The PDK used here is IHP SG13G2 with a modified .lib file: the timing, capacitance and power values were changed, while the .lef, .gds and wire RC files are unchanged. All results below are for the modified .lib, and differ from what the original PDK gives.

$ cat src/rtl/alu_seq_if.sv
// Operation request/result bundle between control unit and ALU.
// The control unit drives the request side; the ALU returns results and flags.
interface alu_seq_if;
  logic        alu_start;
  logic [3:0]  alu_func;
  logic [1:0]  alu_in_sel;
  logic [15:0] op_a;
  logic [15:0] op_b;
  logic [7:0]  imm;
  logic [15:0] alu_out;
  logic        alu_end;
  logic        busy;
  logic        flag_z;
  logic        flag_c;
  logic        flag_n;

  modport master (
    output alu_start, alu_func, alu_in_sel,
    output op_a, op_b, imm,
    input  alu_out, alu_end, busy,
    input  flag_z, flag_c, flag_n
  );

  modport slave (
    input  alu_start, alu_func, alu_in_sel,
    input  op_a, op_b, imm,
    output alu_out, alu_end, busy,
    output flag_z, flag_c, flag_n
  );
endinterface

$ cat src/rtl/alu_seq.sv
// Sequential 16-bit ALU: single-cycle ops via CALC,
// shift-add multiply over 16 iterations via MULT.
module alu_seq (
  input logic      clk,
  input logic      rst,
  alu_seq_if.slave bus
);

  typedef enum logic [1:0] {
    IDLE = 2'd0,
    CALC = 2'd1,
    MULT = 2'd2
  } state_t;

  localparam logic [3:0] F_MUL = 4'b1000;

  state_t      state;
  state_t      state_nxt;
  logic [15:0] a;
  logic [15:0] b;
  logic [3:0]  func;
  logic [4:0]  cnt;
  logic [31:0] mcand;
  logic [31:0] acc;
  logic [15:0] b_sel;
  logic [16:0] sum;
  logic [15:0] res;
  logic        res_c;
  logic [15:0] fin_out;
  logic        fin_c;
  logic        fin;
  logic        accept;
  logic [15:0] out_q;
  logic        end_q;
  logic        z_q;
  logic        c_q;
  logic        n_q;

  assign accept = (state == IDLE) && bus.alu_start;
  assign fin    = (state == CALC) ||
                  ((state == MULT) && (cnt == 5'd16));

  always_comb begin
    b_sel = 16'h0000;
    case (bus.alu_in_sel)
      2'b00:   b_sel = bus.op_b;
      2'b01:   b_sel = {8'h00, bus.imm};
      2'b10:   b_sel = 16'h0001;
      default: b_sel = 16'h0000;
    endcase
  end

  always_comb begin
    sum   = {1'b0, a} + {1'b0, b};
    res   = 16'h0000;
    res_c = 1'b0;
    case (func)
      4'b0000: {res_c, res} = sum;
      4'b0001: begin
        res   = a - b;
        res_c = (a < b);
      end
      4'b0010: res = a & b;
      4'b0011: res = a | b;
      4'b0100: res = a ^ b;
      4'b0101: res = ~a;
      4'b0110: begin
        res   = {a[14:0], 1'b0};
        res_c = a[15];
      end
      4'b0111: begin
        res   = {1'b0, a[15:1]};
        res_c = a[0];
      end
      default: ;
    endcase
  end

  always_comb begin
    fin_out = res;
    fin_c   = res_c;
    if (state == MULT) begin
      fin_out = acc[15:0];
      fin_c   = |acc[31:16];
    end
  end

  always_ff @(posedge clk or negedge rst) begin
    if (!rst) state <= IDLE;
    else      state <= state_nxt;
  end

  always_comb begin
    state_nxt = state;
    unique case (state)
      IDLE: begin
        if (bus.alu_start)
          state_nxt = (bus.alu_func == F_MUL) ? MULT : CALC;
      end
      CALC: state_nxt = IDLE;
      MULT: begin
        if (cnt == 5'd16) state_nxt = IDLE;
      end
      default: state_nxt = IDLE;
    endcase
  end

  always_ff @(posedge clk or negedge rst) begin
    if (!rst) begin
      a     <= '0;
      b     <= '0;
      func  <= '0;
      cnt   <= '0;
      mcand <= '0;
      acc   <= '0;
    end else if (accept) begin
      a     <= bus.op_a;
      b     <= b_sel;
      func  <= bus.alu_func;
      cnt   <= '0;
      mcand <= {16'h0000, bus.op_a};
      acc   <= '0;
    end else if ((state == MULT) && (cnt != 5'd16)) begin
      // b is consumed LSB-first while the multiplicand walks left
      if (b[0]) acc <= acc + mcand;
      mcand <= {mcand[30:0], 1'b0};
      b     <= {1'b0, b[15:1]};
      cnt   <= cnt + 5'd1;
    end
  end

  always_ff @(posedge clk or negedge rst) begin
    if (!rst) begin
      out_q <= '0;
      end_q <= 1'b0;
      z_q   <= 1'b0;
      c_q   <= 1'b0;
      n_q   <= 1'b0;
    end else begin
      end_q <= fin;
      if (fin) begin
        out_q <= fin_out;
        z_q   <= (fin_out == 16'h0000);
        c_q   <= fin_c;
        n_q   <= fin_out[15];
      end
    end
  end

  assign bus.alu_out = out_q;
  assign bus.alu_end = end_q;
  assign bus.busy    = (state != IDLE);
  assign bus.flag_z  = z_q;
  assign bus.flag_c  = c_q;
  assign bus.flag_n  = n_q;

endmodule

$ cat src/flat_wrapper.sv
// flat-port wrapper written by rule: the top's interface ports become plain ports
module alu_seq_flat 
  (clk, rst, bus_alu_start, bus_alu_func, bus_alu_in_sel, bus_op_a, bus_op_b, bus_imm, bus_alu_out, bus_alu_end, bus_busy, bus_flag_z, bus_flag_c, bus_flag_n);
  alu_seq_if bus_i ();
  input logic clk;
  input logic rst;
  input wire logic [$bits(bus_i.alu_start)-1:0] bus_alu_start;
  input wire logic [$bits(bus_i.alu_func)-1:0] bus_alu_func;
  input wire logic [$bits(bus_i.alu_in_sel)-1:0] bus_alu_in_sel;
  input wire logic [$bits(bus_i.op_a)-1:0] bus_op_a;
  input wire logic [$bits(bus_i.op_b)-1:0] bus_op_b;
  input wire logic [$bits(bus_i.imm)-1:0] bus_imm;
  output wire logic [$bits(bus_i.alu_out)-1:0] bus_alu_out;
  output wire logic [$bits(bus_i.alu_end)-1:0] bus_alu_end;
  output wire logic [$bits(bus_i.busy)-1:0] bus_busy;
  output wire logic [$bits(bus_i.flag_z)-1:0] bus_flag_z;
  output wire logic [$bits(bus_i.flag_c)-1:0] bus_flag_c;
  output wire logic [$bits(bus_i.flag_n)-1:0] bus_flag_n;
  assign bus_i.alu_start = bus_alu_start;
  assign bus_i.alu_func = bus_alu_func;
  assign bus_i.alu_in_sel = bus_alu_in_sel;
  assign bus_i.op_a = bus_op_a;
  assign bus_i.op_b = bus_op_b;
  assign bus_i.imm = bus_imm;
  assign bus_alu_out = bus_i.alu_out;
  assign bus_alu_end = bus_i.alu_end;
  assign bus_busy = bus_i.busy;
  assign bus_flag_z = bus_i.flag_z;
  assign bus_flag_c = bus_i.flag_c;
  assign bus_flag_n = bus_i.flag_n;
  alu_seq u_core (.clk(clk), .rst(rst), .bus(bus_i));
endmodule
$ cat config.mk
export PLATFORM = ihp-sg13g2
export DESIGN_NAME = alu_seq_flat
export DESIGN_NICKNAME = d
export VERILOG_FILES = /design/src/rtl/alu_seq_if.sv /design/src/rtl/alu_seq.sv /design/src/flat_wrapper.sv
export SDC_FILE = /design/constraint.sdc
export NUM_CORES = 1
export LEC_CHECK = 0
export BUFFER_PORTS_ARGS = -buffer_cell sg13g2_buf_4
export CELL_PAD_IN_SITES_DETAIL_PLACEMENT = 0
export CELL_PAD_IN_SITES_GLOBAL_PLACEMENT = 1
export CORE_MARGIN = 20
export CORE_UTILIZATION = 48
export CTS_CLUSTER_SIZE = 5
export DETAILED_ROUTE_END_ITERATION = 12
export LIB_FILES = /design/modified/sg13g2_stdcell_typ_1p20V_25C.lib
export MAX_ROUTING_LAYER = Metal4
export PLACE_DENSITY_LB_ADDON = 0.05
export SYNTH_ARGS = -nofsm -noshare
export SYNTH_HDL_FRONTEND = slang
export SYNTH_SLANG_ARGS = --single-unit
$ cat constraint.sdc
create_clock -name clk -period 4.32 [get_ports clk]
set_input_delay 0.432 -clock clk [delete_from_list [all_inputs] [get_ports clk]]
set_output_delay 0.432 -clock clk [all_outputs]
set_load 0.03 [all_outputs]
$ cat ihp-sg13g2_excerpts/config.mk
# From ihp-sg13g2/config.mk (excerpt)
# The design's config.mk overrides what is set with ?=.
export DONT_USE_CELLS += \
sg13g2_lgcp_1 \
sg13g2_sighold \
sg13g2_slgcp_1 \
sg13g2_dfrbp_2
export IO_PLACER_V ?= Metal2
export IO_PLACER_H ?= Metal3
export CORE_MARGIN ?= 17.5
export PLACE_DENSITY ?= 0.65
export MIN_ROUTING_LAYER    ?= Metal2
export MAX_ROUTING_LAYER    ?= Metal5
$ cat ihp-sg13g2_excerpts/tech.lef
# From ihp-sg13g2/lef/sg13g2_tech.lef (excerpt)
LAYER Metal1
  TYPE ROUTING ;
  DIRECTION HORIZONTAL ;
  PITCH 0.42 ;
  WIDTH 0.16 ;
END Metal1
LAYER Metal2
  TYPE ROUTING ;
  DIRECTION VERTICAL ;
  PITCH 0.48 ;
  WIDTH 0.20 ;
END Metal2
LAYER Metal3
  TYPE ROUTING ;
  DIRECTION HORIZONTAL ;
  PITCH 0.42 ;
  WIDTH 0.20 ;
END Metal3
LAYER Metal4
  TYPE ROUTING ;
  DIRECTION VERTICAL ;
  PITCH 0.48 ;
  WIDTH 0.20 ;
END Metal4
LAYER Metal5
  TYPE ROUTING ;
  DIRECTION HORIZONTAL ;
  PITCH 0.42 ;
  WIDTH 0.20 ;
END Metal5
# From ihp-sg13g2/lef/sg13g2_stdcell.lef (excerpt)
SITE CoreSite
  CLASS CORE ;
  SIZE 0.48 BY 3.78 ;
END CoreSite
$ cat ihp-sg13g2_excerpts/setRC.tcl
# From ihp-sg13g2/setRC.tcl (excerpt)
# kohm/um and pF/um, for estimates until the routed wires are extracted.
set_layer_rc -layer Metal2 -resistance 2.53519E-03 -capacitance 1.69121E-04
set_layer_rc -layer Metal3 -resistance 1.54329E-03 -capacitance 1.82832E-04
set_layer_rc -layer Metal4 -resistance 6.31424E-04 -capacitance 1.66454E-04
set_layer_rc -layer Metal5 -resistance 6.84051E-04 -capacitance 8.57431E-05
set_wire_rc -signal -resistance 2.07259E-03 -capacitance 1.73072E-04
set_wire_rc -clock -resistance 2.48603E-03 -capacitance 1.44812E-04
$ cat ihp-sg13g2_excerpts/modified/cells.lib
/* modified .lib: these are not the original PDK's values */
/* Excerpt of the modified library that the flow read. Cells: for some kinds of gate, the type with
   the most instances after synthesis (run 1). Some cells of the worst setup path after synthesis
   (run 1) are included. Delay tables are given for some arcs of that path, cut to the rows and
   columns near its slews and loads. Of an arc's conditions, only those that set its delay on the
   path are kept. The other tables are samples, cut to their first index points. Other cells,
   attributes and tables are omitted. */
/* /design/modified/sg13g2_stdcell_typ_1p20V_25C.lib (modified) */
library (sg13g2_stdcell_typ_1p20V_25C) {
  delay_model : table_lookup;
  capacitive_load_unit (1,pf);
  leakage_power_unit : "1pW";
  time_unit : "1ns";
  voltage_unit : "1V";
  nom_voltage : 1.2;
  power_lut_template (POWER_7x7ds1) {
    variable_1 : input_transition_time;
    variable_2 : total_output_net_capacitance;
  }
  lu_table_template (TIMING_DELAY_7x7ds1) {
    variable_1 : input_net_transition;
    variable_2 : total_output_net_capacitance;
  }
  power_lut_template (passive_POWER_7x1ds1) {
    variable_1 : input_transition_time;
  }
  cell (sg13g2_a21oi_1) {
    area : 9.072;
    cell_leakage_power : 97.3055;
    pin (Y) {
      direction : "output";
      function : "!((A1*A2)+B1)";
    }
    pin (A1) {
      direction : "input";
      capacitance : 0.00262211;
      rise_capacitance : 0.00259775;
      fall_capacitance : 0.00264647;
    }
    pin (A2) {
      direction : "input";
      capacitance : 0.00265306;
      rise_capacitance : 0.00269336;
      fall_capacitance : 0.00261275;
    }
    pin (B1) {
      direction : "input";
      capacitance : 0.00250411;
      rise_capacitance : 0.00256546;
      fall_capacitance : 0.00244278;
    }
  }
  cell (sg13g2_a221oi_1) {
    area : 14.5152;
    pin (Y) {
      direction : "output";
      function : "!((A1*A2)+(B1*B2)+C1)";
      timing () {
        related_pin : "B1";
        timing_sense : negative_unate;
        timing_type : combinational;
        when : "(A1 * !A2 * B2 * !C1)";
        cell_rise (TIMING_DELAY_7x7ds1) {
          index_1 ("0.0186, 0.0966");
          index_2 ("0.001, 0.0234");
          values ( \
            "0.124066, 0.385102", \
            "0.158737, 0.423735" \
          );
        }
      }
    }
    pin (A1) {
      direction : "input";
      capacitance : 0.0025809;
      rise_capacitance : 0.00255889;
      fall_capacitance : 0.00260291;
    }
    pin (A2) {
      direction : "input";
      capacitance : 0.00261215;
      rise_capacitance : 0.00265416;
      fall_capacitance : 0.00257015;
    }
    pin (B1) {
      direction : "input";
      capacitance : 0.00254434;
      rise_capacitance : 0.0025371;
      fall_capacitance : 0.00255158;
    }
    pin (B2) {
      direction : "input";
      capacitance : 0.00262791;
      rise_capacitance : 0.00268417;
      fall_capacitance : 0.00257167;
    }
    pin (C1) {
      direction : "input";
      capacitance : 0.00248463;
      rise_capacitance : 0.00255203;
      fall_capacitance : 0.00241723;
    }
  }
  cell (sg13g2_and2_1) {
    area : 9.072;
    cell_leakage_power : 200.911;
    pin (X) {
      direction : "output";
      function : "(A*B)";
      timing () {
        related_pin : "A";
        timing_sense : positive_unate;
        timing_type : combinational;
        cell_rise (TIMING_DELAY_7x7ds1) {
          index_1 ("0.0186, 0.0966, 0.174");
          index_2 ("0.001, 0.0234");
          values ( \
            "0.078894, 0.160748", \
            "0.1172, 0.200212", \
            "0.142337, 0.226332" \
          );
        }
      }
    }
    pin (A) {
      direction : "input";
      capacitance : 0.00249171;
      rise_capacitance : 0.00249348;
      fall_capacitance : 0.00248993;
    }
    pin (B) {
      direction : "input";
      capacitance : 0.0024854;
      rise_capacitance : 0.00253771;
      fall_capacitance : 0.00243309;
    }
  }
  cell (sg13g2_buf_1) {
    area : 7.2576;
    cell_leakage_power : 121.349;
    pin (X) {
      direction : "output";
      function : "A";
      timing () {
        related_pin : "A";
        timing_sense : positive_unate;
        timing_type : combinational;
        cell_fall (TIMING_DELAY_7x7ds1) {
          index_1 ("0.0186, 0.0966");
          index_2 ("0.001, 0.0234");
          values ( \
            "0.0969649, 0.198519", \
            "0.157286, 0.26153" \
          );
        }
      }
    }
    pin (A) {
      direction : "input";
      capacitance : 0.0024671;
      rise_capacitance : 0.00249908;
      fall_capacitance : 0.00243511;
    }
  }
  cell (sg13g2_dfrbpq_1) {
    area : 48.9888;
    cell_leakage_power : 403.308;
    pin (Q) {
      direction : "output";
      function : "IQ";
      timing () {
        related_pin : "CLK";
        timing_sense : non_unate;
        timing_type : rising_edge;
        cell_fall (TIMING_DELAY_7x7ds1) {
          index_1 ("0.0186, 0.0966");
          index_2 ("0.001, 0.0234");
          values ( \
            "0.185142, 0.250942", \
            "0.230273, 0.296224" \
          );
        }
      }
    }
    pin (CLK) {
      direction : "input";
      capacitance : 0.00249271;
      rise_capacitance : 0.00267242;
      fall_capacitance : 0.00228306;
      internal_power () {
        rise_power (passive_POWER_7x1ds1) {
          index_1 ("0.0186, 0.0966, 0.174");
          values ( \
            "0.0124829, 0.0120464, 0.0120762" \
          );
        }
      }
    }
    pin (D) {
      direction : "input";
      capacitance : 0.00127766;
      rise_capacitance : 0.00126858;
      fall_capacitance : 0.00128675;
    }
    pin (RESET_B) {
      direction : "input";
      capacitance : 0.00457799;
      rise_capacitance : 0.00458693;
      fall_capacitance : 0.00457054;
    }
    ff (IQ,IQN) {
      clear : "RESET_B'";
      clocked_on : "CLK";
      next_state : "D";
    }
  }
  cell (sg13g2_inv_1) {
    area : 5.4432;
    cell_leakage_power : 70.5636;
    pin (Y) {
      direction : "output";
      function : "!(A)";
      timing () {
        related_pin : "A";
        timing_sense : negative_unate;
        timing_type : combinational;
        cell_rise (TIMING_DELAY_7x7ds1) {
          index_1 ("0.0186, 0.0966, 0.174");
          index_2 ("0.001, 0.0234, 0.039");
          values ( \
            "0.0215929, 0.0891417, 0.134544", \
            "0.0418251, 0.133748, 0.180959", \
            "0.0519323, 0.169082, 0.221799" \
          );
        }
      }
    }
    pin (A) {
      direction : "input";
      capacitance : 0.00220794;
      rise_capacitance : 0.00224778;
      fall_capacitance : 0.0021681;
    }
  }
  cell (sg13g2_mux2_1) {
    area : 18.144;
    cell_leakage_power : 290.68;
    pin (X) {
      direction : "output";
      function : "(!S*A0)+(S*A1)";
      timing () {
        related_pin : "A1";
        timing_sense : positive_unate;
        timing_type : combinational;
        cell_fall (TIMING_DELAY_7x7ds1) {
          index_1 ("0.0966, 0.174");
          index_2 ("0.001, 0.0234");
          values ( \
            "0.191726, 0.304611", \
            "0.227522, 0.343573" \
          );
        }
      }
    }
    pin (A0) {
      direction : "input";
      capacitance : 0.00250249;
      rise_capacitance : 0.00254071;
      fall_capacitance : 0.00246427;
    }
    pin (A1) {
      direction : "input";
      capacitance : 0.00259615;
      rise_capacitance : 0.00263421;
      fall_capacitance : 0.00255809;
    }
    pin (S) {
      direction : "input";
      capacitance : 0.00454528;
      rise_capacitance : 0.00458693;
      fall_capacitance : 0.00450363;
    }
  }
  cell (sg13g2_nand2_1) {
    area : 7.2576;
    cell_leakage_power : 60.9342;
    pin (Y) {
      direction : "output";
      function : "!(A*B)";
      internal_power () {
        related_pin : "B";
        rise_power (POWER_7x7ds1) {
          index_1 ("0.0186, 0.0966");
          index_2 ("0.001, 0.0234");
          values ( \
            "0.00136189, 0.00146489", \
            "0.00125538, 0.00136985" \
          );
        }
      }
    }
    pin (A) {
      direction : "input";
      capacitance : 0.00274163;
      rise_capacitance : 0.00278126;
      fall_capacitance : 0.00270201;
    }
    pin (B) {
      direction : "input";
      capacitance : 0.00282921;
      rise_capacitance : 0.00294123;
      fall_capacitance : 0.00271719;
    }
  }
  cell (sg13g2_nand3_1) {
    area : 9.072;
    pin (Y) {
      direction : "output";
      function : "!(A*B*C)";
      timing () {
        related_pin : "C";
        timing_sense : negative_unate;
        timing_type : combinational;
        cell_fall (TIMING_DELAY_7x7ds1) {
          index_1 ("0.0966, 0.174, 0.3294");
          index_2 ("0.001, 0.0234");
          values ( \
            "0.13926, 0.375922", \
            "0.167814, 0.420307", \
            "0.207058, 0.496321" \
          );
        }
      }
    }
    pin (A) {
      direction : "input";
      capacitance : 0.00273578;
      rise_capacitance : 0.00276995;
      fall_capacitance : 0.00270161;
    }
    pin (B) {
      direction : "input";
      capacitance : 0.00285902;
      rise_capacitance : 0.00295916;
      fall_capacitance : 0.00275887;
    }
    pin (C) {
      direction : "input";
      capacitance : 0.00283021;
      rise_capacitance : 0.00294524;
      fall_capacitance : 0.00271519;
    }
  }
  cell (sg13g2_nor2_1) {
    area : 7.2576;
    cell_leakage_power : 65.5096;
    pin (Y) {
      direction : "output";
      function : "!(A+B)";
    }
    pin (A) {
      direction : "input";
      capacitance : 0.00276702;
      rise_capacitance : 0.00274108;
      fall_capacitance : 0.00279295;
    }
    pin (B) {
      direction : "input";
      capacitance : 0.00265634;
      rise_capacitance : 0.00272342;
      fall_capacitance : 0.00258926;
    }
  }
  cell (sg13g2_nor3_2) {
    area : 16.3296;
    pin (Y) {
      direction : "output";
      function : "!(A+B+C)";
      timing () {
        related_pin : "C";
        timing_sense : negative_unate;
        timing_type : combinational;
        cell_rise (TIMING_DELAY_7x7ds1) {
          index_1 ("0.0966, 0.174");
          index_2 ("0.001, 0.0468, 0.078");
          values ( \
            "0.103596, 0.42143, 0.626976", \
            "0.124849, 0.467038, 0.672498" \
          );
        }
      }
    }
    pin (A) {
      direction : "input";
      capacitance : 0.00524132;
      rise_capacitance : 0.00518146;
      fall_capacitance : 0.00530118;
    }
    pin (B) {
      direction : "input";
      capacitance : 0.00523414;
      rise_capacitance : 0.00523264;
      fall_capacitance : 0.00523563;
    }
    pin (C) {
      direction : "input";
      capacitance : 0.00507038;
      rise_capacitance : 0.00522627;
      fall_capacitance : 0.00491449;
    }
  }
  cell (sg13g2_o21ai_1) {
    area : 9.072;
    cell_leakage_power : 143.103;
    pin (Y) {
      direction : "output";
      function : "!((A1+A2)*B1)";
      timing () {
        related_pin : "A2";
        timing_sense : negative_unate;
        timing_type : combinational;
        cell_fall (TIMING_DELAY_7x7ds1) {
          index_1 ("0.0186, 0.0966, 0.174, 0.3294");
          index_2 ("0.001, 0.0234");
          values ( \
            "0.0731397, 0.248632", \
            "0.116372, 0.313858", \
            "0.140005, 0.367633", \
            "0.167961, 0.454229" \
          );
        }
      }
      internal_power () {
        related_pin : "B1";
        rise_power (POWER_7x7ds1) {
          index_1 ("0.0186, 0.0966");
          index_2 ("0.001, 0.0234");
          values ( \
            "0.00119104, 0.00155222", \
            "0.00108318, 0.00138622" \
          );
        }
      }
    }
    pin (A1) {
      direction : "input";
      capacitance : 0.00279839;
      rise_capacitance : 0.00287527;
      fall_capacitance : 0.0027215;
    }
    pin (A2) {
      direction : "input";
      capacitance : 0.0027727;
      rise_capacitance : 0.00292786;
      fall_capacitance : 0.00261754;
    }
    pin (B1) {
      direction : "input";
      capacitance : 0.00266399;
      rise_capacitance : 0.00273868;
      fall_capacitance : 0.0025893;
    }
  }
  cell (sg13g2_or3_1) {
    area : 12.7008;
    cell_leakage_power : 103.635;
    pin (X) {
      direction : "output";
      function : "(A+B+C)";
    }
    pin (A) {
      direction : "input";
      capacitance : 0.00210133;
      rise_capacitance : 0.0021099;
      fall_capacitance : 0.00209276;
    }
    pin (B) {
      direction : "input";
      capacitance : 0.00204738;
      rise_capacitance : 0.00207715;
      fall_capacitance : 0.00201761;
    }
    pin (C) {
      direction : "input";
      capacitance : 0.00194649;
      rise_capacitance : 0.00202451;
      fall_capacitance : 0.00186849;
    }
  }
  cell (sg13g2_or4_1) {
    area : 14.5152;
    pin (X) {
      direction : "output";
      function : "(A+B+C+D)";
      timing () {
        related_pin : "A";
        timing_sense : positive_unate;
        timing_type : combinational;
        cell_fall (TIMING_DELAY_7x7ds1) {
          index_1 ("0.0186, 0.0966, 0.174");
          index_2 ("0.001, 0.0234");
          values ( \
            "0.253402, 0.371677", \
            "0.289014, 0.40726", \
            "0.314703, 0.433801" \
          );
        }
      }
    }
    pin (A) {
      direction : "input";
      capacitance : 0.00209616;
      rise_capacitance : 0.00210683;
      fall_capacitance : 0.00208549;
    }
    pin (B) {
      direction : "input";
      capacitance : 0.00202269;
      rise_capacitance : 0.00205112;
      fall_capacitance : 0.00199427;
    }
    pin (C) {
      direction : "input";
      capacitance : 0.00199616;
      rise_capacitance : 0.00203745;
      fall_capacitance : 0.00195487;
    }
    pin (D) {
      direction : "input";
      capacitance : 0.00192965;
      rise_capacitance : 0.00201412;
      fall_capacitance : 0.00184519;
    }
  }
  cell (sg13g2_xnor2_1) {
    area : 14.5152;
    cell_leakage_power : 142.18;
    pin (Y) {
      direction : "output";
      function : "!(A^B)";
    }
    pin (A) {
      direction : "input";
      capacitance : 0.00640884;
      rise_capacitance : 0.00644668;
      fall_capacitance : 0.006371;
    }
    pin (B) {
      direction : "input";
      capacitance : 0.00580067;
      rise_capacitance : 0.00582496;
      fall_capacitance : 0.00577639;
    }
  }
  cell (sg13g2_xor2_1) {
    area : 14.5152;
    pin (X) {
      direction : "output";
      function : "(A^B)";
      timing () {
        related_pin : "B";
        timing_sense : positive_unate;
        timing_type : combinational;
        when : "!A";
        cell_rise (TIMING_DELAY_7x7ds1) {
          index_1 ("0.174, 0.3294");
          index_2 ("0.001, 0.0234");
          values ( \
            "0.238365, 0.482841", \
            "0.29715, 0.542227" \
          );
        }
      }
    }
    pin (A) {
      direction : "input";
      capacitance : 0.00654961;
      rise_capacitance : 0.00662756;
      fall_capacitance : 0.00647164;
    }
    pin (B) {
      direction : "input";
      capacitance : 0.0058546;
      rise_capacitance : 0.00594712;
      fall_capacitance : 0.00576207;
    }
  }
}
Results with the modified .lib:
Word-level counts from Yosys, hierarchy flattened
Cells that the tools add are included.
{ "word_totals": {"regBits": 127, "inputBits": 49, "out_inout_bits": 21, "elab_cells": 69} }
{ "classes": {"n_addsub": 4, "order_cmp": 1, "n_eq_ne": 16, "n_mux": 18, "bitwise": 4, "n_reduce_logical": 14} }
{ "op_table": {"columns": ["operator", "count"], "rows": [
  ["2-to-1 mux 32 bit", 5],
  ["one-hot mux 16 bit (8 select lines)", 1],
  ["2-to-1 mux 16 bit", 3],
  ["one-hot mux 16 bit (3 select lines)", 1],
  ["adder 32 bit", 1],
  ["adder 16 x 16 -> 17 bit", 1],
  ["bitwise AND 16 bit", 1],
  ["equality test 4 x 3 -> 1 bit, second input constant", 4],
  ["logical NOT 16 bit", 1],
  ["< comparator 16 bit", 1],
  ["inverter 16 bit", 1],
  ["OR 16 bit", 1],
  ["OR reduction 16 bit", 1],
  ["subtractor 16 bit", 1],
  ["XOR 16 bit", 1],
  ["2-to-1 mux 5 bit", 2],
  ["equality test 4 x 2 -> 1 bit, second input constant", 2],
  ["2-to-1 mux 2 bit", 3],
  ["nonzero test 2 bit", 3],
  ["adder 5 x 1 -> 5 bit, second input constant", 1],
  ["equality test 5 bit, second input constant", 1],
  ["!= test 5 bit, second input constant", 1],
  ["equality test 2 x 1 -> 1 bit, second input constant", 2],
  ["equality test 2 bit, second input constant", 2],
  ["other kinds (11)", 16]
]} }

Logic depth before layout (Yosys ltp)
Gate-level depths: netlist (run 1).
{ "logic_depth": {"depth_word": 4, "ltp_mapped": 15, "depth_no_buf": 12} }

Worst setup path after synthesis (run 1)
No wires, ideal clock.
{ "synth_path": {"path_type": "flip-flop to flip-flop", "from": "register u_core.mcand[4]", "to": "register u_core.acc[29]", "setup_time_ns": 0.154, "t_arrival_ns": 3.027, "slack_ns": 1.139, "path_stages_with_launch": 16, "cell_sequence": "dfrbpq_1 > buf_8 > xnor2_1 > nor3_2 > nand3_1 > buf_4 > a21o_2 > a221oi_1 > a21o_1 > a22oi_1 > or4_1 > buf_1 > a221oi_1 > xor2_1 > o21ai_1 > mux2_1"} }
{ "synth_between": {"elab_chain_cells": 4} }
{ "synth_rtl": {"columns": ["item", "line", "text"], "rows": [
  ["start: declaration", "alu_seq.sv:23", "logic [31:0] mcand;"],
  ["start signal: assignment", "alu_seq.sv:121", "mcand <= {16'h0000, bus.op_a};"],
  ["start signal: assignment", "alu_seq.sv:126", "mcand <= {mcand[30:0], 1'b0};"],
  ["adder 32 bit", "alu_seq.sv:125", "if (b[0]) acc <= acc + mcand;"],
  ["2-to-1 mux 32 bit", "alu_seq.sv:125", null],
  ["2-to-1 mux 32 bit", "alu_seq.sv:123", "end else if ((state == MULT) && (cnt != 5'd16)) begin"],
  ["2-to-1 mux 32 bit", "alu_seq.sv:116", "end else if (accept) begin"],
  ["end signal: assignment", "alu_seq.sv:125", null],
  ["end: declaration", "alu_seq.sv:24", "logic [31:0] acc;"]
]} }
No other way between the ends. The select of a mux whose other input is x is not followed.
A chain may end at the register's enable or synchronous reset.

Final worst setup path (run 1)
{ "layout_path": {"from": "register u_core.b[2]", "to": "register u_core.z_q, in the netlist u_core.bus.flag_z"} }
{ "layout_between": {"elab_chain_cells": 4, "word_cells_on_any_way": 8} }
{ "layout_rtl": {"columns": ["item", "line", "text"], "rows": [
  ["start: declaration", "alu_seq.sv:20", "logic [15:0] b;"],
  ["start signal: assignment", "alu_seq.sv:118", "b <= b_sel;"],
  ["start signal: assignment", "alu_seq.sv:127", "b <= {1'b0, b[15:1]};"],
  ["subtractor 16 bit (tied with other cells)", "alu_seq.sv:60", "res = a - b;"],
  ["one-hot mux 16 bit (8 select lines) *", "alu_seq.sv:57", "case (func)"],
  ["2-to-1 mux 16 bit *", "alu_seq.sv:82", "if (state == MULT) begin"],
  ["logical NOT 16 bit *", "alu_seq.sv:143", "z_q <= (fin_out == 16'h0000);"],
  ["end signal: assignment", "alu_seq.sv:143", null],
  ["end: declaration", "alu_seq.sv:35", "logic z_q;"]
]} }
Every way passes the cells marked *; elsewhere a longest branch is shown, timed or not.

Cells and area after synthesis (run 1), for the excerpt's cell types
{ "synth_cell_usage": {"columns": ["lib_cell", "count", "area_um2"], "rows": [
  ["nand2_1", 193, 1400.7],
  ["o21ai_1", 177, 1605.7],
  ["dfrbpq_1", 126, 6172.6],
  ["nor2_1", 103, 747.5],
  ["buf_1", 98, 711.2],
  ["a21oi_1", 84, 762.0],
  ["inv_1", 62, 337.5],
  ["nand3_1", 38, 344.7],
  ["a221oi_1", 34, 493.5],
  ["xnor2_1", 34, 493.5],
  ["mux2_1", 30, 544.3],
  ["xor2_1", 26, 377.4],
  ["and2_1", 24, 217.7],
  ["or3_1", 21, 266.7],
  ["or4_1", 4, 58.1],
  ["nor3_2", 2, 32.7],
  ["types not in the excerpt (18)", 309, 3298.3],
  ["all cells", 1365, 17864.3]
]} }

Worst setup path after synthesis (run 1), arc by arc
No wires, ideal clock.
{ "synth_path_start": {"path_type": "flip-flop to flip-flop", "launch_clock_arrival_ns": 0.0000} }
{ "synth_path_arcs": {"columns": ["lib_cell", "arc", "edge_in_out", "in_slew_ns", "fanout", "load_cap_pF", "cell_delay_ns"], "rows": [
  ["dfrbpq_1", "CLK to Q", "rise to fall", 0.0000, 1, 0.0092, 0.1984],
  ["buf_8", "A to X", "fall to fall", 0.0455, 7, 0.0211, 0.1527],
  ["xnor2_1", "B to Y", "fall to fall", 0.0449, 1, 0.0049, 0.1848],
  ["nor3_2", "C to Y", "fall to rise", 0.1025, 1, 0.0030, 0.1188],
  ["nand3_1", "C to Y", "rise to fall", 0.1025, 1, 0.0039, 0.1718],
  ["buf_4", "A to X", "fall to fall", 0.1290, 5, 0.0129, 0.2184],
  ["a21o_2", "A2 to X", "fall to fall", 0.0538, 4, 0.0107, 0.2034],
  ["a221oi_1", "B1 to Y", "fall to rise", 0.0548, 3, 0.0071, 0.2114],
  ["a21o_1", "B1 to X", "rise to rise", 0.2059, 1, 0.0027, 0.1555],
  ["a22oi_1", "A1 to Y", "rise to fall", 0.0426, 1, 0.0021, 0.0767],
  ["or4_1", "A to X", "fall to fall", 0.0563, 1, 0.0024, 0.2782],
  ["buf_1", "A to X", "fall to fall", 0.0552, 5, 0.0125, 0.1780],
  ["a221oi_1", "A1 to Y", "fall to rise", 0.0895, 1, 0.0060, 0.2305],
  ["xor2_1", "B to X", "rise to rise", 0.1917, 2, 0.0055, 0.2938],
  ["o21ai_1", "A2 to Y", "rise to fall", 0.1685, 1, 0.0026, 0.1540],
  ["mux2_1", "A1 to X", "fall to fall", 0.1130, 1, 0.0013, 0.2008]
]} }
{ "synth_capture": {"t_arrival_ns": 3.0272, "required_time_ns": 4.1661, "slack_ns": 1.1390} }

Results with the modified .lib:
==> run_results.csv, run 1 <==
group,metric,value,unit
outcome,outcome,"finished with violations",
outcome,violations,"fanout limit",
layout,layout.nets,1575,
synth,synth_area_leaders,"dfrbpq_1, o21ai_1, nand2_1",
setup_path,path_class,"reg -> reg",
sta,slew_viol_final,0,
setup_path,crit_arrival,4450,ps
worst_hold_path,min-delay-start,"bus_imm[1]",
power,switchingPower,1.231,mW
route,ant_nets,0,
setup_path,rrSetupSlack,490,ps
route,viasPerCell,6.634,
power,pwr-share-clk,31.0,%
setup_path,required,4930,ps
synth,ys_seq_area_share,34.55,%
setup_path,r2r-end,"u_core.bus.flag_z$_DFFE_PN0P_",
sta,fin_crit,3835,ps
floorplanning,tap_cells,0,
setup_path,r2r_cells,13,
synth,avgSynthCellArea,13.09,sq um
synth,synth_comb_area_leader,"simple AND/OR/NAND/NOR gates",
synth,synth_top_area_share,34.55,%
clocking,worstSkewPairLatency,800,ps
floorplanning,rows,50,
global_routing,grt_max_degree,17,
route,drt_iter0_markers,625,
route,drt-pass1-iter-count,5,
synth,synth_ff_type,"dfrbpq_1",
placed_design,preCtsSetupSlack,661.5,ps
layout,area_growth,16.66,%
layout,num_antenna_cells,0,
sta,fin_skew,14.69,ps
clocking,cts_inserted_buffers,49,
floorplanning,fp.dieArea,54260,sq um
setup_path,r2r-start,"u_core.b[2]$_DFFE_PN0P_",
synth,synth_xor_area_share,4.875,%
clocking,cts_tree,"done",
synth,netlist_instances,1365,
synth,ys_ff_latch,126,
layout,fillers,2086,
clocking,clockBufferDepth,3,
power,power_per_cell_area,221.5,nW/um^2
global_routing,grt_pass1_wl,68.28,mm
global_routing,antenna_found_initial,0,
synth,muxShareOfSynthArea,3.047,%
layout,fin_util,57.30,%
synth,synth.distinct_cells,34,
sta,max-slew-margin-rel,75.04,%
clocking,clk_pin_slew_worst_paths,50,ps
placed_design,port_buffers,69,
power,swShare,26.67,%
route,dr_wl_metal3,20.62,mm
setup_path,critical_path.endpoint_type,"flip-flop",
power,irDropWorstVdd,4.239,mV
route,drt-total-wl,43.54,mm
clocking,htree_levels,5,
clocking,root_buffer,"buf_8",
setup_path,cp_max_fo,6,
sta,setup_viol,0,
synth,syn_area,17870,sq um
clocking,cts_sinks,126,
floorplanning,pin_count,70,
power,totalPowerFinal,4.616,mW
run,max_cap_violations,0,
sta,setup_tns,0,ps
route,drc,0,
synth,synth_most_common_cell,"nand2_1",
global_routing,grt_overflow,0,
sta,setup_slack,485.2,ps
placed_design,place_hpwl,34.12,mm
power,pwr-share-comb,22.1,%
global_routing,grt_usage,14.72,%
global_routing,grt_pass1_vias,10270,
sta,tightest_slew,626.0,ps
synth,synth-compound-area-share,22.91,%
synth,ys_warn_count,1,
sta,rsz0062_at_grt,"false",
power,p_seq_share,47.0,%
sta,fanout_violations,1,
floorplanning,core_area,36380,sq um
synth,synth_area_leader_cell,"dfrbpq_1",
setup_path,start_kind,"flip-flop",
route,wirelength_metal2,21.22,mm
power,p_int,3.384,mW
sta,max_freq,260.8,MHz
floorplanning,fp.dieW,232.9,microns
route,dr_wl_metal4,1.699,mm
clocking,ctsResizeCount,0,
route,wl_per_cell,28.53,microns
floorplanning,start_util,49.11,%
worst_hold_path,hold_depth,4,
synth,yosys.area_share.simple,27.16,%
synth,synth_common_cells,"nand2_1, o21ai_1, dfrbpq_1, nor2_1, buf_1",
route,vias,10120,
sta,period_share,88.77,%
synth,syn_nets,1414,
worst_hold_path,hold_end,"u_core.b[1]$_DFFE_PN0P_",
placed_design,gp_congestion,0.6667,
floorplanning,die_h,232.9,microns
power,cellLeakagePower,1016,nW
layout,drive_above_1_share,8.388,%
layout,design_area,20840,sq um
sta,finalHoldViolations,0,
worst_hold_path,holdCritPathClass,"in -> reg",
placed_design,dpl_cell_area,18870,sq um
-- through the flow --
| stage | hold WS [ps] | cells |
|---|---|---|
| final | 31.66 | 1526 |
| after global routing | 11.12 | 1526 |
| after CTS | 6.240 | 1526 |
| after detailed placement | 395.8 | 1447 |
| after global placement | 390.6 | 1447 |
| after floorplan | 366.1 | 1365 |
-- critical path: stages (launching register included) --
cell and delay [ps]:
dfrbpq_1 260, buf_1 230, a21o_1 180, a221oi_1 240
a21oi_1 140, nor4_2 350, o21ai_1 310, nand4_1 180
a21oi_1 130, o21ai_1 340, nand4_1 260, nor4_1 450
nand4_1 350, o21ai_1 240
-- repair_timing --
item                                   4_1_cts  5_1_grt
endpoints found under the hold margin       41        0
hold buffers                                28        0
setup buffers                                0        0
-- how the worst max path moves through the flow --
stage / start / to / depth (start not counted)
after floorplan: u_core.mcand[4]$_DFFE_PN0P_ / u_core.acc[29]$_DFFE_PN0P_ / 15
after global placement: u_core.func[2]$_DFFE_PN0P_ / u_core.bus.flag_z$_DFFE_PN0P_ / 12
after detailed placement: u_core.mcand[1]$_DFFE_PN0P_ / u_core.acc[21]$_DFFE_PN0P_ / 12
after CTS: u_core.mcand[1]$_DFFE_PN0P_ / u_core.acc[21]$_DFFE_PN0P_ / 12
after global routing: u_core.mcand[1]$_DFFE_PN0P_ / u_core.acc[21]$_DFFE_PN0P_ / 12
final: u_core.b[2]$_DFFE_PN0P_ / u_core.bus.flag_z$_DFFE_PN0P_ / 13
-- cells by family after synthesis --
| logic type | Yosys count |
|---|---|
| mux | 30 |
| buf+inv | 185 |
| compound gates | 400 |
| xor+xnor | 60 |
| flops | 126 |
| simple gates | 564 |
-- power groups by stage --
stage,sequential (mW),clock [mW],combinational (mW)
after global routing,2.19,1.50,1.13
after detailed placement,2.19,0,0.993
after CTS,2.17,1.44,1.01
after global placement,2.19,0,0.987
after floorplan,2.18,0,0.636
final,2.17,1.43,1.02
-- layout by cell type, fill, tap and decap left out, types with 24 or more instances in the layout --
cell type,count
xor2_1,26
o21ai_1,177
and2_1,24
inv_1,62
xnor2_1,34
mux2_1,30
buf_4,69
a22oi_1,56
a21oi_1,84
nand3_1,38
nand2b_1,24
nor2_1,103
nor3_1,54
a221oi_1,34
buf_8,33
buf_1,134
dlygate4sd3_1,28
nand2_1,193
dfrbpq_1,126
a21o_1,48
nor2b_1,29
-- layout make-up --
| cell class | instances | area, sq um | share of cell area (%) |
|---|---|---|---|
| multi-input combinational | 1054 | 10360 | 49.71 |
| sequential | 126 | 6173 | 29.61 |
| timing repair buffer | 233 | 2453 | 11.77 |
| clock buffer | 51 | 1519 | 7.286 |
| inverter | 62 | 337.5 | 1.619 |
-- layer usage --
layer	GRT usage, %	vias up	share of wire [%]
Metal5	-	-	0
Metal4	0.1365	0	3.9
Metal3	17.74	240	47
Metal2	25.45	4717	49
Metal1	-	5166	-
-- registers in the layout, indices dropped and copies added, names as in the netlist --
register            count
u_core.a               16
u_core.acc             32
u_core.b               16
u_core.bus.alu_end      1
u_core.bus.alu_out     16
u_core.bus.flag_c       1
u_core.bus.flag_z       1
u_core.cnt              5
u_core.func             4
u_core.mcand           32
u_core.state            2
Note: power is estimated with default switching activity, not from simulation.
==> run 2: changes to the inputs <==
--- a/config.mk
+++ b/config.mk
@@ -9,7 +9,8 @@
 export CELL_PAD_IN_SITES_DETAIL_PLACEMENT = 0
 export CELL_PAD_IN_SITES_GLOBAL_PLACEMENT = 1
 export CORE_MARGIN = 20
-export CORE_UTILIZATION = 48
+export CORE_UTILIZATION = 49
+export CTS_BUF_LIST = sg13g2_buf_4 sg13g2_buf_8
 export CTS_CLUSTER_SIZE = 5
 export DETAILED_ROUTE_END_ITERATION = 12
 export LIB_FILES = /design/modified/sg13g2_stdcell_typ_1p20V_25C.lib
Results with the modified .lib:
==> run 2 against run 1 <==
Compared with the run above: the flow still finishes with violations (fanout limit); total power fell by 6.9%; non-clock buffer count fell by 29; sequential cell count did not move; worst setup slack improved by 48 ps; via count fell by 2.1%; critical path type unchanged.
==> run_results.csv, run 2 (synthesized netlist as in run 1, its figures left out) <==
group,metric,value,unit
route,ant_nets,0,
global_routing,grt_max_degree,17,
power,pwr-share-clk,26.2,%
sta,rsz0062_at_grt,"false",
power,p_int,3.122,mW
route,wl_per_cell,28.46,microns
global_routing,grt_overflow,0,
sta,fin_skew,11.38,ps
floorplanning,core_area,35300,sq um
setup_path,required,4820,ps
sta,max-slew-margin-rel,73.62,%
route,dr_wl_metal3,20.27,mm
floorplanning,tap_cells,0,
setup_path,crit_chain,"xor2_1, o21ai_1, nor4_1, nand4_1, a221oi_1, a21oi_1, nor3_1, nor3_2, a221oi_1, xor2_1, o21ai_1, mux2_1",
layout,num_antenna_cells,0,
floorplanning,start_util,50.62,%
layout,final_common_cell,"nand2_1",
route,dr_wl_metal4,1.456,mm
global_routing,grt_pass1_vias,10050,
power,swShare,27.34,%
layout,final-seq-area,6173,sq um
run,max_cap_violations,0,
floorplanning,fp.dieArea,53340,sq um
setup_path,critPathTopFamily,"compound AO/OA/AOI/OAI gates",
outcome,violations,"fanout limit",
global_routing,grt_pass1_wl,67.09,mm
setup_path,critical_path.endpoint_type,"flip-flop",
layout,fillers,2082,
placed_design,gp_congestion,0.6911,
sta,finalHoldViolations,0,
floorplanning,rows,49,
power,p_seq_share,50.3,%
sta,fin_crit,3787,ps
global_routing,antenna_found_initial,0,
clocking,cts_setup_buffers,0,
sta,slew_viol_final,0,
power,switchingPower,1.175,mW
route,drt-total-wl,42.60,mm
sta,max_freq,264.1,MHz
layout,final_cells,1497,
global_routing,grt_use_metal4,0.1139,%
global_routing,grtUsagemetal3,17.81,%
clocking,htree_levels,5,
layout,design_area,20050,sq um
sta,setup_tns,0,ps
route,wirelength_metal2,20.88,mm
power,cellLeakagePower,969.5,nW
layout,mostFrequentLayoutCells,"nand2_1, o21ai_1, buf_1",
setup_path,slowest_delay,440,ps
sta,period_share,87.67,%
sta,fanout_violations,1,
sta,hold_ws,55.94,ps
clocking,worstSkewPairLatency,650,ps
clocking,cts_sinks,126,
placed_design,placed_cells,1444,
clocking,ctsResizeCount,0,
power,power_per_cell_area,214.4,nW/um^2
floorplanning,pin_count,70,
setup_path,cp_max_fo,6,
floorplanning,fp.dieW,231.0,microns
layout,area_growth,12.22,%
outcome,outcome,"finished with violations",
clocking,clockBufferDepth,3,
clocking,root_buffer,"buf_8",
floorplanning,die_h,231.0,microns
route,drt-pass1-iter-count,5,
sta,tightest_slew,661.5,ps
setup_path,crit_arrival,4290,ps
layout,drive_above_1_share,8.684,%
route,drt_iter0_markers,632,
worst_hold_path,holdCritPathClass,"in -> reg",
setup_path,cp_num_buf_inv,0,
power,pwr-share-comb,23.4,%
sta,setup_viol,0,
global_routing,grt_usage,14.65,%
layout,largestRegisters,"u_core.acc (32), u_core.mcand (32)",
route,viasPerCell,6.619,
route,drc,0,
route,vias,9909,
placed_design,dpl_cell_area,18850,sq um
placed_design,place_hpwl,33.86,mm
clocking,clk_pin_slew_worst_paths,50,ps
setup_path,start_kind,"flip-flop",
setup_path,cpMaxStageDelayCell,"a221oi_1",
clocking,cts_hold_buf,0,
global_routing,metal2_usage,25.14,%
global_routing,grt_busiest_layer,"Metal2",
layout,multi_input_area,10360,sq um
placed_design,port_buffers,69,
clocking,cts_tree,"done",
power,totalPowerFinal,4.298,mW
setup_path,path_class,"reg -> reg",
power,irDropWorstVdd,2.833,mV
clocking,cts_inserted_buffers,49,
layout,layout.nets,1546,
[run 2: stage by stage]
stage                     util (%)  setup slack (ps)
after detailed placement     53.41             687.8
after CTS                    56.71             630.0
final                        56.80             532.9
after floorplan                  -              1139
after global routing         56.80             246.2
after global placement       53.41             738.2
[run 2: worst register-to-register path: cells and delay by family, from the launching register on]
| family | cells | stage delay (ps) |
|---|---|---|
| AOI/OAI and AO/OA | 5 | 1290 |
| xor gates and xnor gates | 2 | 610 |
| DFF | 1 | 330 |
| muxes | 1 | 220 |
| and+or+nand+nor | 4 | 1190 |
[run 2: per-layer routing]
layer | up-vias | part of all wire, %
Metal1 | 5114 | -
Metal2 | 4559 | 49
Metal3 | 236 | 48
Metal4 | 0 | 3.4
Metal5 | - | 0
[run 2: power by group through the flow]
stage,clock network (mW),registers [mW],logic [mW]
3_3_place_gp,0,2.19,0.990
5_1_grt,1.20,2.18,1.11
6_report,1.13,2.16,1.01
4_1_cts,1.13,2.16,0.997
2_1_floorplan,0,2.18,0.636
3_5_place_dp,0,2.19,0.993
[run 2: layout make-up]
class | instances | area share (%)
Clock inverter | 2 | 0.05430
Inverter | 62 | 1.683
Multi-Input combinational cell | 1054 | 51.68
Timing Repair Buffer | 204 | 10.03
Sequential cell | 126 | 30.79
Clock buffer | 49 | 5.765
[run 2: path summary, 6_finish.rpt]
check | start | endpoint | slack (ps) | cells after the start
worst max-delay path | u_core.acc[20]$_DFFE_PN0P_ | u_core.acc[29]$_DFFE_PN0P_ | 530 | 12
worst min-delay path | bus_op_b[11] | u_core.b[11]$_DFFE_PN0P_ | 60 | 3
worst max register to register | u_core.acc[20]$_DFFE_PN0P_ | u_core.acc[29]$_DFFE_PN0P_ | 530 | 12
worst min register to register | u_core.bus.alu_out[11]$_DFFE_PN0P_ | u_core.bus.alu_out[11]$_DFFE_PN0P_ | 410 | 2
max in group asynchronous | rst | u_core.b[11]$_DFFE_PN0P_ | 2900 | 4
min in group asynchronous | rst | u_core.acc[31]$_DFFE_PN0P_ | 120 | 1
==> run 3: changes to the inputs <==
--- a/config.mk
+++ b/config.mk
@@ -9,7 +9,7 @@
 export CELL_PAD_IN_SITES_DETAIL_PLACEMENT = 0
 export CELL_PAD_IN_SITES_GLOBAL_PLACEMENT = 1
 export CORE_MARGIN = 20
-export CORE_UTILIZATION = 49
+export CORE_UTILIZATION = 40
 export CTS_BUF_LIST = sg13g2_buf_4 sg13g2_buf_8
 export CTS_CLUSTER_SIZE = 5
 export DETAILED_ROUTE_END_ITERATION = 12
Results with the modified .lib:
==> run 3 against run 2 <==
Compared with the run above: global-route usage down 1.4 points; the flow still finishes with violations (fanout limit); register-to-register slack worse by 160 ps; combinational power about the same.
==> run_results.csv, run 3 (synthesized netlist as in run 1, its figures left out) <==
group,metric,value,unit
power,power_per_cell_area,215.0,nW/um^2
layout,final_common_cell,"nand2_1",
sta,max_freq,253.1,MHz
power,pwr-share-clk,26.4,%
sta,max-slew-margin-rel,69.65,%
outcome,outcome,"finished with violations",
sta,setup_tns,0,ps
floorplanning,fp.dieW,251.3,microns
clocking,worstSkewPairLatency,670,ps
route,drt-total-wl,45.01,mm
worst_hold_path,min-delay-start,"bus_op_b[8]",
power,swShare,27.62,%
setup_path,r2r_cells,12,
clocking,clockBufferDepth,3,
placed_design,placed_cells,1447,
route,vias,9947,
sta,period_share,91.48,%
clocking,htree_levels,5,
global_routing,antenna_found_initial,0,
power,switchingPower,1.192,mW
floorplanning,tap_cells,0,
setup_path,cpMaxStageDelayCell,"nor4_1",
setup_path,start_kind,"flip-flop",
layout,layout.nets,1549,
placed_design,gp_congestion,0.6468,
setup_path,r2r-start,"u_core.func[1]$_DFFE_PN0P_",
route,wirelength_metal2,22.11,mm
layout,num_antenna_cells,0,
layout,mostFrequentLayoutCells,"nand2_1, o21ai_1, buf_1",
sta,tightest_slew,761.0,ps
sta,fin_skew,22.57,ps
floorplanning,start_util,40.78,%
setup_path,crit_arrival,4420,ps
worst_hold_path,hold_depth,3,
sta,fin_crit,3952,ps
floorplanning,core_area,43810,sq um
route,ant_nets,0,
global_routing,grt_overflow,0,
global_routing,grt_usage,13.24,%
setup_path,rrSetupSlack,370,ps
setup_path,path_common_cell,"o21ai_1",
setup_path,slowest_delay,540,ps
setup_path,required,4790,ps
power,pwr-share-comb,23.3,%
setup_path,crit_chain,"buf_1, nor2b_1, buf_1, nand2_1, o21ai_1, nor3_1, o21ai_1, nor4_1, nand3b_1, nor4_1, nand4_1, o21ai_1",
layout,largestRegisters,"u_core.acc (32), u_core.mcand (32)",
outcome,violations,"fanout limit",
sta,hold_ws,43.97,ps
floorplanning,fp.dieArea,63170,sq um
sta,slew_viol_final,0,
global_routing,grt_pass1_wl,69.52,mm
run,max_cap_violations,0,
worst_hold_path,hold_end,"u_core.b[8]$_DFFE_PN0P_",
clocking,cts_setup_buffers,0,
route,dr_wl_metal3,21.81,mm
clocking,cts_sinks,126,
power,p_seq_share,50.3,%
sta,rsz0062_at_grt,"false",
route,drc,0,
global_routing,grt_pass1_vias,10260,
setup_path,critical_path.endpoint_type,"flip-flop",
layout,final_cells,1500,
clocking,cts_tree,"done",
sta,setup_slack,368.3,ps
placed_design,place_hpwl,35.49,mm
route,viasPerCell,6.631,
global_routing,grt_max_degree,17,
floorplanning,pin_count,70,
power,cellLeakagePower,1463,nW
power,p_int,3.122,mW
worst_hold_path,holdCritPathClass,"in -> reg",
route,dr_wl_metal4,1.088,mm
layout,drive_above_1_share,8.600,%
setup_path,r2r-end,"u_core.bus.flag_z$_DFFE_PN0P_",
setup_path,path_class,"reg -> reg",
sta,fanout_violations,1,
clocking,root_buffer,"buf_8",
route,drt-pass1-iter-count,4,
placed_design,port_buffers,69,
clocking,cts_inserted_buffers,49,
route,wl_per_cell,30.01,microns
layout,area_growth,12.33,%
setup_path,cp_max_fo,7,
power,irDropWorstVdd,5.595,mV
placed_design,preCtsSetupSlack,487.6,ps
floorplanning,rows,55,
sta,finalHoldViolations,0,
route,drt_iter0_markers,584,
sta,setup_viol,0,
floorplanning,die_h,251.3,microns
clocking,clk_pin_slew_worst_paths,50,ps
==> run 3: critical path: cells and delay by family, from the launching register on <==
family          cells  cell delay, ps
simple gates        7            2260
compound gates      3             580
buf+inv             2             610
flops               1             320
==> run 3: metrics by stage <==
stage,power [mW],instance area [sq um],utilization (%)
5_1_grt,4.533,20070,45.81
3_5_place_dp,3.193,18870,43.07
2_1_floorplan,2.816,17870,-
3_3_place_gp,3.195,18870,43.07
4_1_cts,4.325,20040,45.74
6_report,4.315,20070,45.81
==> run 3: timing repair <==
action	in CTS	in global routing
resized for setup	0	0
hold buffers	0	2
endpoints found under the hold margin	0	2
==> run 3: per-layer routing <==
metal / up-vias / part of all wire [%] / GRT usage (%)
Metal2: 4659 / 49 / 22.01
Metal1: 5119 / - / -
Metal5: - / 0 / -
Metal4: 0 / 2.4 / 0
Metal3: 169 / 48 / 16.76
==> run 3: how the worst max path moves through the flow <==
stage / start / to / slack, ps / depth (start not counted)
2_1_floorplan: u_core.mcand[4]$_DFFE_PN0P_ / u_core.acc[29]$_DFFE_PN0P_ / 1140 / 15
3_3_place_gp: u_core.mcand[1]$_DFFE_PN0P_ / u_core.acc[21]$_DFFE_PN0P_ / 580 / 12
3_5_place_dp: u_core.b[2]$_DFFE_PN0P_ / u_core.bus.flag_z$_DFFE_PN0P_ / 490 / 13
4_1_cts: u_core.b[2]$_DFFE_PN0P_ / u_core.bus.flag_z$_DFFE_PN0P_ / 460 / 13
5_1_grt: u_core.mcand[1]$_DFFE_PN0P_ / u_core.acc[21]$_DFFE_PN0P_ / 120 / 12
6_report: u_core.func[1]$_DFFE_PN0P_ / u_core.bus.flag_z$_DFFE_PN0P_ / 370 / 12
==> run 3: final cells by class <==
type	instances	area, sq um
Sequential cell	126	6173
Timing Repair Buffer	207	2030
Multi-Input combinational cell	1054	10360
Fill cell	2758	23740
Inverter	62	337.5
Clock inverter	2	10.89
Clock buffer	49	1156
==> run 3: power by group through the flow <==
stage | sequential [mW] | combinational [mW] | clock, mW
final | 2.17 | 1.00 | 1.14
after global routing | 2.19 | 1.12 | 1.22
after CTS | 2.17 | 0.999 | 1.15
after detailed placement | 2.20 | 0.994 | 0
after global placement | 2.20 | 0.997 | 0
after floorplan | 2.18 | 0.636 | 0
